[config.mk]
export PLATFORM = ihp-sg13g2
export DESIGN_NAME = multicycle_control_fsm_flat
export DESIGN_NICKNAME = d
export VERILOG_FILES = /design/src/rtl/multicycle_control_fsm_if.sv /design/src/rtl/multicycle_control_fsm.sv /design/src/flat_wrapper.sv
export SDC_FILE = /design/constraint.sdc
export NUM_CORES = 1
export LEC_CHECK = 0
export BUFFER_PORTS_ARGS = -buffer_cell sg13g2_buf_1
export CORE_AREA = 20 20 83 86
export CTS_CLUSTER_SIZE = 8
export DETAILED_ROUTE_END_ITERATION = 6
export DIE_AREA = 0 0 103 106
export PLACE_DENSITY = 0.77
export REMOVE_ABC_BUFFERS = 1
export SYNTH_ARGS = -nofsm -noshare
export SYNTH_HDL_FRONTEND = slang
export SYNTH_SLANG_ARGS = --single-unit
[constraint.sdc]
create_clock -name clk -period 1.2 [get_ports clk]
set_input_delay 0.12 -clock clk [delete_from_list [all_inputs] [get_ports clk]]
set_output_delay 0.12 -clock clk [all_outputs]
set_load 0.05 [all_outputs]
[src/rtl/multicycle_control_fsm_if.sv]
// Bundles the control FSM's instruction/flag inputs and datapath control outputs.
//   master : IR/flag/memory side; drives op, funct3, Zero, mem_ready and consumes controls
//   slave  : the control FSM; consumes op/funct3/Zero/mem_ready and drives controls
interface multicycle_control_fsm_if;
    logic [6:0] op;
    logic [2:0] funct3;
    logic       Zero;
    logic       mem_ready;
    logic       PCWrite;
    logic       AdrSrc;
    logic       MemWrite;
    logic       IRWrite;
    logic [1:0] ResultSrc;
    logic [1:0] ALUSrcA;
    logic [1:0] ALUSrcB;
    logic [1:0] ImmSrc;
    logic       RegWrite;
    logic [1:0] ALUOp;
    logic       instr_done;
    logic       illegal;
    logic       bus_err;
    logic [3:0] state_dbg;

    modport master (
        output op, funct3, Zero, mem_ready,
        input  PCWrite, AdrSrc, MemWrite, IRWrite, ResultSrc, ALUSrcA, ALUSrcB, ImmSrc,
        input  RegWrite, ALUOp, instr_done, illegal, bus_err, state_dbg
    );

    modport slave (
        input  op, funct3, Zero, mem_ready,
        output PCWrite, AdrSrc, MemWrite, IRWrite, ResultSrc, ALUSrcA, ALUSrcB, ImmSrc,
        output RegWrite, ALUOp, instr_done, illegal, bus_err, state_dbg
    );
endinterface

[src/rtl/multicycle_control_fsm.sv]
// Multi-cycle RV32I control FSM: sequences Fetch/Decode/Execute/Memory/Writeback over a
// shared ALU and one memory port, with a ready handshake, wait timeout and trap state.
//   clk     : rising-edge clock
//   reset   : synchronous, active-high
//   ctrl_if : slave modport; op/funct3/Zero/mem_ready in, datapath controls and
//             instr_done/illegal/bus_err/state_dbg out
module multicycle_control_fsm #(
    parameter bit          MEM_HANDSHAKE = 1'b1,
    parameter int unsigned WAIT_LIMIT    = 15,
    parameter int unsigned CNT_W         = 8
) (
    input logic                     clk,
    input logic                     reset,
    multicycle_control_fsm_if.slave ctrl_if
);

    localparam logic [6:0] OpR    = 7'b0110011;
    localparam logic [6:0] OpI    = 7'b0010011;
    localparam logic [6:0] OpLw   = 7'b0000011;
    localparam logic [6:0] OpSw   = 7'b0100011;
    localparam logic [6:0] OpBr   = 7'b1100011;
    localparam logic [6:0] OpJal  = 7'b1101111;
    localparam logic [CNT_W-1:0] LastWait = CNT_W'(WAIT_LIMIT - 1);

    typedef enum logic [3:0] {
        StFetch  = 4'd0,
        StDecode = 4'd1,
        StMemAdr = 4'd2,
        StMemRd  = 4'd3,
        StMemWb  = 4'd4,
        StMemWr  = 4'd5,
        StExecR  = 4'd6,
        StExecI  = 4'd7,
        StAluWb  = 4'd8,
        StBranch = 4'd9,
        StJal    = 4'd10,
        StTrap   = 4'd11
    } state_e;

    state_e           r_state, w_state_d;
    logic [CNT_W-1:0] r_wait_cnt, w_wait_cnt_d;
    logic             r_illegal, r_bus_err;

    logic       w_ready, w_waiting, w_timeout, w_set_illegal;
    logic       w_pcw, w_adr, w_mw, w_irw, w_rw, w_done;
    logic [1:0] w_rs, w_sa, w_sb, w_aop, w_imm;

    // Without the handshake, memory is assumed to always complete in one cycle.
    assign w_ready = MEM_HANDSHAKE ? ctrl_if.mem_ready : 1'b1;

    always_ff @(posedge clk) begin
        if (reset) begin
            r_state    <= StFetch;
            r_wait_cnt <= '0;
            r_illegal  <= 1'b0;
            r_bus_err  <= 1'b0;
        end else begin
            r_state    <= w_state_d;
            r_wait_cnt <= w_wait_cnt_d;
            if (w_set_illegal) r_illegal <= 1'b1;
            if (w_timeout)     r_bus_err <= 1'b1;
        end
    end

    always_comb begin
        w_state_d     = r_state;
        w_waiting     = 1'b0;
        w_set_illegal = 1'b0;
        w_pcw         = 1'b0;
        w_adr         = 1'b0;
        w_mw          = 1'b0;
        w_irw         = 1'b0;
        w_rw          = 1'b0;
        w_done        = 1'b0;
        w_rs          = 2'b00;
        w_sa          = 2'b00;
        w_sb          = 2'b00;
        w_aop         = 2'b00;
        case (r_state)
            StFetch: begin
                w_waiting = 1'b1;
                w_sb      = 2'b10;
                w_rs      = 2'b10;
                w_irw     = w_ready;
                w_pcw     = w_ready;
                if (w_ready) w_state_d = StDecode;
            end
            StDecode: begin
                w_sa = 2'b01;
                w_sb = 2'b01;
                case (ctrl_if.op)
                    OpLw, OpSw: w_state_d = StMemAdr;
                    OpR:        w_state_d = StExecR;
                    OpI:        w_state_d = StExecI;
                    OpBr:       w_state_d = StBranch;
                    OpJal:      w_state_d = StJal;
                    default: begin
                        w_state_d     = StTrap;
                        w_set_illegal = 1'b1;
                    end
                endcase
            end
            StMemAdr: begin
                w_sa      = 2'b10;
                w_sb      = 2'b01;
                w_state_d = (ctrl_if.op == OpSw) ? StMemWr : StMemRd;
            end
            StMemRd: begin
                w_waiting = 1'b1;
                w_adr     = 1'b1;
                if (w_ready) w_state_d = StMemWb;
            end
            StMemWb: begin
                w_rs      = 2'b01;
                w_rw      = 1'b1;
                w_done    = 1'b1;
                w_state_d = StFetch;
            end
            StMemWr: begin
                w_waiting = 1'b1;
                w_adr     = 1'b1;
                w_mw      = 1'b1;
                w_done    = w_ready;
                if (w_ready) w_state_d = StFetch;
            end
            StExecR: begin
                w_sa      = 2'b10;
                w_aop     = 2'b10;
                w_state_d = StAluWb;
            end
            StExecI: begin
                w_sa      = 2'b10;
                w_sb      = 2'b01;
                w_aop     = 2'b10;
                w_state_d = StAluWb;
            end
            StAluWb: begin
                w_rw      = 1'b1;
                w_done    = 1'b1;
                w_state_d = StFetch;
            end
            StBranch: begin
                w_sa      = 2'b10;
                w_aop     = 2'b01;
                // funct3[0] flips the sense: beq takes on Zero, bne on !Zero.
                w_pcw     = ctrl_if.Zero ^ ctrl_if.funct3[0];
                w_done    = 1'b1;
                w_state_d = StFetch;
            end
            StJal: begin
                w_sa      = 2'b01;
                w_sb      = 2'b10;
                w_pcw     = 1'b1;
                w_state_d = StAluWb;
            end
            StTrap:  w_state_d = StTrap;
            default: w_state_d = StTrap;
        endcase
        // Timeout fires on the WAIT_LIMIT-th consecutive not-ready cycle; ready wins a tie.
        w_timeout = MEM_HANDSHAKE && w_waiting && !w_ready && (r_wait_cnt == LastWait);
        if (w_timeout) w_state_d = StTrap;
    end

    always_comb begin
        w_wait_cnt_d = '0;
        if (MEM_HANDSHAKE && w_waiting && !w_ready && (w_state_d == r_state)) begin
            w_wait_cnt_d = r_wait_cnt + CNT_W'(1);
        end
    end

    always_comb begin
        case (ctrl_if.op)
            OpSw:    w_imm = 2'b01;
            OpBr:    w_imm = 2'b10;
            OpJal:   w_imm = 2'b11;
            default: w_imm = 2'b00;
        endcase
    end

    // Strobes are suppressed during reset so an aborted instruction cannot write anything.
    assign ctrl_if.PCWrite    = w_pcw & ~reset;
    assign ctrl_if.MemWrite   = w_mw & ~reset;
    assign ctrl_if.IRWrite    = w_irw & ~reset;
    assign ctrl_if.RegWrite   = w_rw & ~reset;
    assign ctrl_if.instr_done = w_done & ~reset;
    assign ctrl_if.AdrSrc     = w_adr;
    assign ctrl_if.ResultSrc  = w_rs;
    assign ctrl_if.ALUSrcA    = w_sa;
    assign ctrl_if.ALUSrcB    = w_sb;
    assign ctrl_if.ALUOp      = w_aop;
    assign ctrl_if.ImmSrc     = w_imm;
    assign ctrl_if.illegal    = r_illegal;
    assign ctrl_if.bus_err    = r_bus_err;
    assign ctrl_if.state_dbg  = r_state;

endmodule

[src/flat_wrapper.sv]
// flat-port wrapper written by rule: the top's interface ports become plain ports
module multicycle_control_fsm_flat 
#(
    parameter bit          MEM_HANDSHAKE = 1'b1,
    parameter int unsigned WAIT_LIMIT    = 15,
    parameter int unsigned CNT_W         = 8
)
  (clk, reset, ctrl_if_op, ctrl_if_funct3, ctrl_if_Zero, ctrl_if_mem_ready, ctrl_if_PCWrite, ctrl_if_AdrSrc, ctrl_if_MemWrite, ctrl_if_IRWrite, ctrl_if_ResultSrc, ctrl_if_ALUSrcA, ctrl_if_ALUSrcB, ctrl_if_ImmSrc, ctrl_if_RegWrite, ctrl_if_ALUOp, ctrl_if_instr_done, ctrl_if_illegal, ctrl_if_bus_err, ctrl_if_state_dbg);
  multicycle_control_fsm_if ctrl_if_i ();
  input logic clk;
  input logic reset;
  input wire logic [$bits(ctrl_if_i.op)-1:0] ctrl_if_op;
  input wire logic [$bits(ctrl_if_i.funct3)-1:0] ctrl_if_funct3;
  input wire logic [$bits(ctrl_if_i.Zero)-1:0] ctrl_if_Zero;
  input wire logic [$bits(ctrl_if_i.mem_ready)-1:0] ctrl_if_mem_ready;
  output wire logic [$bits(ctrl_if_i.PCWrite)-1:0] ctrl_if_PCWrite;
  output wire logic [$bits(ctrl_if_i.AdrSrc)-1:0] ctrl_if_AdrSrc;
  output wire logic [$bits(ctrl_if_i.MemWrite)-1:0] ctrl_if_MemWrite;
  output wire logic [$bits(ctrl_if_i.IRWrite)-1:0] ctrl_if_IRWrite;
  output wire logic [$bits(ctrl_if_i.ResultSrc)-1:0] ctrl_if_ResultSrc;
  output wire logic [$bits(ctrl_if_i.ALUSrcA)-1:0] ctrl_if_ALUSrcA;
  output wire logic [$bits(ctrl_if_i.ALUSrcB)-1:0] ctrl_if_ALUSrcB;
  output wire logic [$bits(ctrl_if_i.ImmSrc)-1:0] ctrl_if_ImmSrc;
  output wire logic [$bits(ctrl_if_i.RegWrite)-1:0] ctrl_if_RegWrite;
  output wire logic [$bits(ctrl_if_i.ALUOp)-1:0] ctrl_if_ALUOp;
  output wire logic [$bits(ctrl_if_i.instr_done)-1:0] ctrl_if_instr_done;
  output wire logic [$bits(ctrl_if_i.illegal)-1:0] ctrl_if_illegal;
  output wire logic [$bits(ctrl_if_i.bus_err)-1:0] ctrl_if_bus_err;
  output wire logic [$bits(ctrl_if_i.state_dbg)-1:0] ctrl_if_state_dbg;
  assign ctrl_if_i.op = ctrl_if_op;
  assign ctrl_if_i.funct3 = ctrl_if_funct3;
  assign ctrl_if_i.Zero = ctrl_if_Zero;
  assign ctrl_if_i.mem_ready = ctrl_if_mem_ready;
  assign ctrl_if_PCWrite = ctrl_if_i.PCWrite;
  assign ctrl_if_AdrSrc = ctrl_if_i.AdrSrc;
  assign ctrl_if_MemWrite = ctrl_if_i.MemWrite;
  assign ctrl_if_IRWrite = ctrl_if_i.IRWrite;
  assign ctrl_if_ResultSrc = ctrl_if_i.ResultSrc;
  assign ctrl_if_ALUSrcA = ctrl_if_i.ALUSrcA;
  assign ctrl_if_ALUSrcB = ctrl_if_i.ALUSrcB;
  assign ctrl_if_ImmSrc = ctrl_if_i.ImmSrc;
  assign ctrl_if_RegWrite = ctrl_if_i.RegWrite;
  assign ctrl_if_ALUOp = ctrl_if_i.ALUOp;
  assign ctrl_if_instr_done = ctrl_if_i.instr_done;
  assign ctrl_if_illegal = ctrl_if_i.illegal;
  assign ctrl_if_bus_err = ctrl_if_i.bus_err;
  assign ctrl_if_state_dbg = ctrl_if_i.state_dbg;
  multicycle_control_fsm #(.MEM_HANDSHAKE(MEM_HANDSHAKE), .WAIT_LIMIT(WAIT_LIMIT), .CNT_W(CNT_W)) u_core (.clk(clk), .reset(reset), .ctrl_if(ctrl_if_i));
endmodule
Yosys cells after proc, flatten, opt, wreduce, memory -nomap -nowiden
Index checks and enable logic that the tools add are counted.

Bits in registers: 14. Latch bits: 0. RAM bits: 0. ROM bits: 0. Input port bits: 14. Output and inout port bits: 22. Word-level logic and storage cells: 70. Memories: 0.

Add/subtract/negate cells: 1. Multiply operators: 0. Divide/modulo/power cells: 0. $lt $le $gt $ge: 0. Equality and inequality tests: 18. Shift operators: 0. Mux-type cells: 21. Bitwise gates (word level): 8. Reduce and logical (&&, ||, !) cells: 18.

Operator list (number): $pmux 4 s7 (1); $pmux 4 s5 (1); $eq 4x3->1 const B (4); $mux 4 (4); $pmux 2 s2 (4); $eq 7x6->1 const B (2); $eq 7x7->1 const B (2); $reduce_or 2->1 (7); $eq 4x4->1 const B (3); $reduce_or 3->1 (4); $add 8x1->8 const B (1); $eq 4x2->1 const B (2); $eq 8x4->1 const B (1); $eq 7x2->1 const B (1); $eq 7x5->1 const B (1); $mux 1 (7); $pmux 2 s3 (1); $reduce_or 6->1 (1); $and 1x1->1 (5); $eq 4x1->1 const B (1); $eq 4x4->1 (1); $logic_not 4->1 (1); $reduce_or 4->1 (1); $logic_and 1x1->1 (3); other kinds (6) (7).

Logic depth before layout (Yosys ltp)
Gate-level depths: netlist of run 1.

Word-level depth: 10. Depth in mapped cells: 7. Gate-level depth less buffers: 5.

Worst setup path after synthesis of run 1
OpenSTA, ideal clock, no wires.

Path type: reg-to-output. Start point: reg u_core.r_state[3] (netlist: u_core.ctrl_if.state_dbg[3]). End point: out ctrl_if_PCWrite. Arrival time: 1.681 ns. Data required time: 1.080 ns. Slack: -0.601 ns. Cell stages (with the launch flop): 6. Buffers on the path: 1. Cells stage by stage: dfrbpq_1 -> buf_2 -> inv_1 -> nor3_1 -> a22oi_1 -> nor2_1.

Longest elaborated chain between the ends: 3. Elaborated cells between the ends (all ways): 5. Classes of those cells: 2 x eq/ne; 1 x mux; 1 x bitwise; 1 x reduce/logical.

Ends and longest elaborated chain: start, declared (RTL line multicycle_control_fsm.sv:40) `state_e r_state, w_state_d;`; start signal, assigned (RTL line multicycle_control_fsm.sv:53) `r_state <= StFetch;`; start signal, assigned (RTL line multicycle_control_fsm.sv:58) `r_state <= w_state_d;`; $eq 4x4->1 / $logic_not 4->1 (equally long branches) (RTL line multicycle_control_fsm.sv:79) `case (r_state)`; $pmux 1 s3 (*) (RTL line multicycle_control_fsm.sv:79); $and 1x1->1 (*) (RTL line multicycle_control_fsm.sv:181) `assign ctrl_if.PCWrite = w_pcw & ~reset;`; end, declared (RTL line flat_wrapper.sv:16) `output wire logic [$bits(ctrl_if_i.PCWrite)-1:0] ctrl_if_PCWrite;`.

Mark *: on every way between the ends. The rest lies on a longest branch, timed or not.

Worst setup path after layout of run 1
Start point: reg u_core.r_state[2] (netlist: u_core.ctrl_if.state_dbg[2]). End point: out ctrl_if_RegWrite.

Longest elaborated chain between the ends: 4. Elaborated cells between the ends (all ways): 5. Classes of those cells: 2 x eq/ne; 1 x mux; 1 x bitwise; 1 x reduce/logical.

Ends and longest elaborated chain: $eq 4x3->1 / $eq 4x4->1 (equally long branches) (RTL line multicycle_control_fsm.sv:79); $reduce_or 2->1 (no line) (*); $mux 1 (*) (RTL line multicycle_control_fsm.sv:79); $and 1x1->1 (*) (RTL line multicycle_control_fsm.sv:184) `assign ctrl_if.RegWrite = w_rw & ~reset;`; end, declared (RTL line flat_wrapper.sv:24) `output wire logic [$bits(ctrl_if_i.RegWrite)-1:0] ctrl_if_RegWrite;`.

Marks and branches as above.

==> results of run 1 <==
==> logic make-up after synthesis <==
| family | after synthesis | synth area share |
|---|---|---|
| compound gates | 24 | 0.1248 |
| xor+xnor | 11 | 0.08202 |
| buf+inv | 12 | 0.05126 |
| flops | 14 | 0.3523 |
| mux | 2 | 0.01864 |
| other cells | 1 | 0.003728 |
| simple gates | 79 | 0.3672 |
==> critical path, stage by stage, from the launching register on <==
cell,delay [ps]
dfrbpq_2,240
buf_8,90
nor2b_2,140
buf_1,100
o21ai_1,80
nor2_2,90
buf_8,110
==> through the flow <==
stage	power [W]	setup slack, ps	instance area [um^2]	utilization	TNS, ps
floorplan	0.001565	-603.1	1963	-	-2770
global placement	0.002013	85.07	2406	0.6375	0
detailed placement	0.002045	33.45	2406	0.6375	0
CTS	0.002198	12.11	2459	0.6514	0
global route	0.002385	-44.46	2558	0.6779	-100.5
finish	0.002253	53.10	2558	0.6779	0
==> report_power, final <==
group / internal [W] / switching, W / total [W]
Sequential: 0.000725 / 0.0000674 / 0.000792
Clock: 0.0000504 / 0.0000904 / 0.000141
Combinational: 0.000548 / 0.000771 / 0.00132
==> layout make-up <==
type | count | area share
Timing Repair Buffer | 52 | 0.2064
Multi-Input combinational cell | 116 | 0.4631
Tie cell | 14 | 0.03972
Clock buffer | 3 | 0.01064
Inverter | 4 | 0.009220
Sequential cell | 14 | 0.2709
==> worst paths after layout <==
kind,startpoint,end,slack (ps),depth (start not counted)
worst max-delay path,u_core.ctrl_if.state_dbg[2],ctrl_if_RegWrite,50,6
worst min-delay path,reset,u_core.ctrl_if.state_dbg[3],150,2
worst max register to register,u_core.ctrl_if.state_dbg[0],u_core.r_wait_cnt[5],80,5
worst min register to register,u_core.ctrl_if.illegal,u_core.ctrl_if.illegal,310,2
==> sequential cells by signal (all words and copies together), names as in the netlist <==
register	flops
u_core.ctrl_if.bus_err	1
u_core.r_wait_cnt	8
u_core.ctrl_if.state_dbg	4
u_core.ctrl_if.illegal	1
==> repair_timing <==
| item | CTS | global route |
|---|---|---|
| gates cloned | 0 | 0 |
| setup endpoints to repair | 6 | 14 |
| setup buffers | 0 | 5 |
| gates resized for setup | 11 | 13 |
==> placed cells by master, fill, tap and decap left out, types with 6 or more instances in the layout <==
cell,count
a21oi_1,10
and2_1,6
buf_1,36
buf_2,10
buf_8,8
dfrbpq_1,10
nand2_1,8
nand3_1,8
nor2_1,22
nor2b_1,7
o21ai_1,6
tiehi,14
xor2_1,8
==> metal layers <==
metal	track usage	part of all wire	wire, um	vias up
Metal3	0.08262	0.43	1811	16
Metal4	0	0.017	72	0
Metal2	0.1517	0.55	2289	503
Metal5	0	0	0	-
Metal1	-	-	-	597
==> out/results.tsv, run 1 <==
metric	value	unit
drive_gt1_frac	0.1675	
yosys-top-cells-area	dfrbpq_1, nor2_1, xor2_1	
worst_slew_pin_slew	233.7	ps
grt_use_total	0.05597	
vias	1116	
ir_drop	0.006156	V
max_freq	871.9	MHz
hold_violations	0	
yosysSeqAreaShare	0.3523	
fp.coreArea	3774	um^2
synth_area_per_cell	13.61	um^2
fillCellCount	186	
place.gp.congestion	0.5259	
period_share	0.9557	
multiInputGateArea	1185	um^2
placedCellCount	195	
n_tap_cell	0	
gr-total-overflow	0	
setup_violations	0	
drt_iter0_drc	83	
vias_per_cell	5.498	
dieWidth	103	um
path_class	flip-flop to output pin	
cts_buffers	3	
nNetsFinal	219	
final_max_slew_viol_count	0	
placementRows	16	
yosys_warnings	1	
clock-skew-final	5.602	ps
synthFlopType	dfrbpq_1	
start_util	0.5159	
ys_ff_latch	14	
antenna_found_initial	0	
antennaDiodeCount	0	
grt_first_pass_wirelength	6904	um
die_h	106	um
cp-end-kind	output pin	
hold_ws	153.9	ps
critPathRequiredTime	1080	ps
cts_sinks	14	
ios	36	
fin_cells	203	
cts_max_level	1	
drt_pass1_iterations	4	
die_area	10920	um^2
synth.most_common_cell	nor2_1	
insertion_delay	180	ps
cap_violations	0	
leakage	91.98	nW
synth_cells	143	
routed_wl	4172	um
cp-start-kind	flip-flop	
worst-path-max-fanout	6	
wl_per_cell	20.55	um
netlist_top_cells_count	nor2_1, dfrbpq_1, a21oi_1	
slew_headroom	0.9068	
drv_fanout	0	
synth_top_area_share	0.3523	
clkTransAtPathRegs	70	ps
hold_buffers	0	
drc	0	
seqCellArea	693.1	um^2
min_path_type	primary input to flip-flop	
post-route-min-period	1147	ps
portBuffers	33	
status	finished clean	
dp_hpwl	3387	um
cts_tree	built	
post_synth_num_cell_types	31	
syn_to_final_growth	31.41	%
grt_start_max_net_pins	9	
ant_nets	0	
grt_pass1_vias	1134	
power.density	880.5	nW/um^2
synth.largest_area_cell	dfrbpq_1	
cts_buffer_depth	2	
cts-root-buf	buf_2	
netlist_area	1947	um^2
cp_data_arrival_time	1030	ps
(Power assumes the default switching activity.)
==> inputs of run 2 (changes only) <==
clock period = 1.3 ns   (was 1.2 ns; I/O delays follow)
==> run 2 against run 1 <==
  * Sequential share of layout area up 2.3 points
  * Register-to-register slack improved by 60 ps
  * Design area down 8.3%
  * First-iteration DRC count up 17%
  * Highest routed layer unchanged
  * Total power down 18%
  * Setup slack better by 24 ps
==> out/results.tsv, run 2 (synthesis gave the netlist of run 1 again) <==
metric	value	unit	change
status	finished clean		
drc	0		unchanged
max_freq	818.0	MHz	
syn_to_final_growth	20.50	%	
worst_slew_pin_slew	231.0	ps	-2.684 ps
dieWidth	103	um	unchanged
cts_max_level	1		unchanged
worst-path-max-fanout	8		+2
n_tap_cell	0		unchanged
grt_use_total	0.05404		-0.001927
drt_pass1_iterations	4		unchanged
ios	36		unchanged
final_max_slew_viol_count	0		unchanged
clock-skew-final	2.160	ps	-3.442 ps
cp-end-kind	output pin		
slew_headroom	0.9079		+0.001071
hold_violations	0		unchanged
die_area	10920	um^2	unchanged
p_total	0.001843	W	-18%
die_h	106	um	unchanged
drt_iter0_drc	97		+17%
antenna_found_initial	0		unchanged
min_path_type	primary input to flip-flop		
cts_buffer_depth	2		unchanged
placementRows	16		unchanged
drv_fanout	0		unchanged
cp_data_arrival_time	1090	ps	+60 ps
wl_per_cell	20.26	um	-1.4%
antennaDiodeCount	0		unchanged
routed_wl	3991	um	-4.3%
regToRegSetupSlack	140	ps	+60 ps
fp.coreArea	3774	um^2	unchanged
vias	1073		-3.9%
fillCellCount	219		+18%
nNetsFinal	213		-2.7%
hold_end	u_core.ctrl_if.illegal		
cts_buffers	3		unchanged
cts_tree	built		
leakage	94.04	nW	+2.2%
critPathRequiredTime	1170	ps	+90 ps
grt_pass1_vias	1088		-4.1%
setup_violations	0		unchanged
largest_reg_flops	8		unchanged
power.density	785.6	nW/um^2	-11%
hold_path_depth	2		unchanged
gr-total-overflow	0		unchanged
period_share	0.9404		
cp-start-kind	flip-flop		
portBuffers	33		unchanged
start_util	0.5159		unchanged
rsz0062_at_grt	yes		
drive_gt1_frac	0.07614		-0.09135
path_class	flip-flop to output pin		
grt_start_max_net_pins	9		unchanged
worstReg2RegStart	u_core.ctrl_if.state_dbg[0]		
post-route-min-period	1223	ps	
ir_drop	0.005476	V	-11%
layout_common_cells	buf_1, nor2_1, tiehi		
cts-root-buf	buf_2		
place.gp.congestion	0.5278		+0.36%
ant_nets	0		unchanged
dp_hpwl	3294	um	-2.7%
r2r-end	u_core.r_wait_cnt[1]		
cap_violations	0		unchanged
min-delay-start	reset		
clkTransAtPathRegs	70	ps	about the same
top_register	u_core.r_wait_cnt		
cts_sinks	14		unchanged
insertion_delay	170	ps	about the same
final_common_cell	buf_1		
rr_worst_depth	5		unchanged
cts_setup_buffers	0		unchanged
hold_ws	147.1	ps	-6.801 ps
grt_first_pass_wirelength	6580	um	-4.7%
vias_per_cell	5.447		-0.92%
## run 2: cell count changes in the layout (fill, tap and decap cells not counted), sizes merged
cell  before  now
buf       55   49
## run 2: how the worst max path moves through the flow
stage,endpoint,from,slack (ps),cells past startpoint
floorplan,ctrl_if_PCWrite,u_core.ctrl_if.state_dbg[3],-510,4
global placement,u_core.r_wait_cnt[3],u_core.ctrl_if.state_dbg[0],170,5
detailed placement,u_core.r_wait_cnt[1],u_core.ctrl_if.state_dbg[0],90,5
CTS,ctrl_if_PCWrite,u_core.ctrl_if.state_dbg[0],0.3,5
global route,ctrl_if_PCWrite,u_core.ctrl_if.state_dbg[1],-20,5
finish,ctrl_if_PCWrite,u_core.ctrl_if.state_dbg[1],80,5
## run 2: stage by stage
| step | std cells | TNS, ps | util | setup slack, ps | instance area, um^2 |
|---|---|---|---|---|---|
| floorplan | 148 | -1409 | - | -513.1 | 1963 |
| global placement | 194 | 0 | 0.6091 | 173.8 | 2299 |
| detailed placement | 194 | 0 | 0.6091 | 85.58 | 2299 |
| CTS | 197 | 0 | 0.6163 | 0.3044 | 2326 |
| global route | 197 | -23.29 | 0.6216 | -15.97 | 2346 |
| finish | 197 | 0 | 0.6216 | 77.50 | 2346 |
## run 2: area by class of cell
cell class	instances	area (um^2)	share of cell area
Inverter	4	21.77	0.009281
Tie cell	14	101.6	0.04331
Multi-Input combinational cell	116	1156	0.4927
Sequential cell	14	689.5	0.2939
Timing Repair Buffer	46	350.2	0.1493
Clock buffer	3	27.22	0.01160
## run 2: critical path: stages (launching register included)
cell and delay (ps):
dfrbpq_1 240, buf_1 160, nor3_1 200, a22oi_1 90, nor2_1 70, buf_2 160
## run 2: power breakdown
group	total [W]	switching, W	internal, W
clock network	0.000127	0.0000804	0.0000465
registers	0.000722	0.0000558	0.000666
logic	0.000994	0.000671	0.000323
total	0.00184	0.000808	0.00104
## run 2: timing repair
item,4_1_cts,5_1_grt
resized for setup,0,9
hold buffers,0,0
hold endpoints to repair,0,0
endpoints found under the setup margin,0,12
## run 2: per-layer routing
layer   vias up  track usage  share of wire  wire length (um)
Metal1      588            -              -                 -
Metal2      465       0.1494           0.55              2210
Metal3       20      0.07768           0.43              1709
Metal4        0            0          0.018                70
Metal5        -            0              0                 0
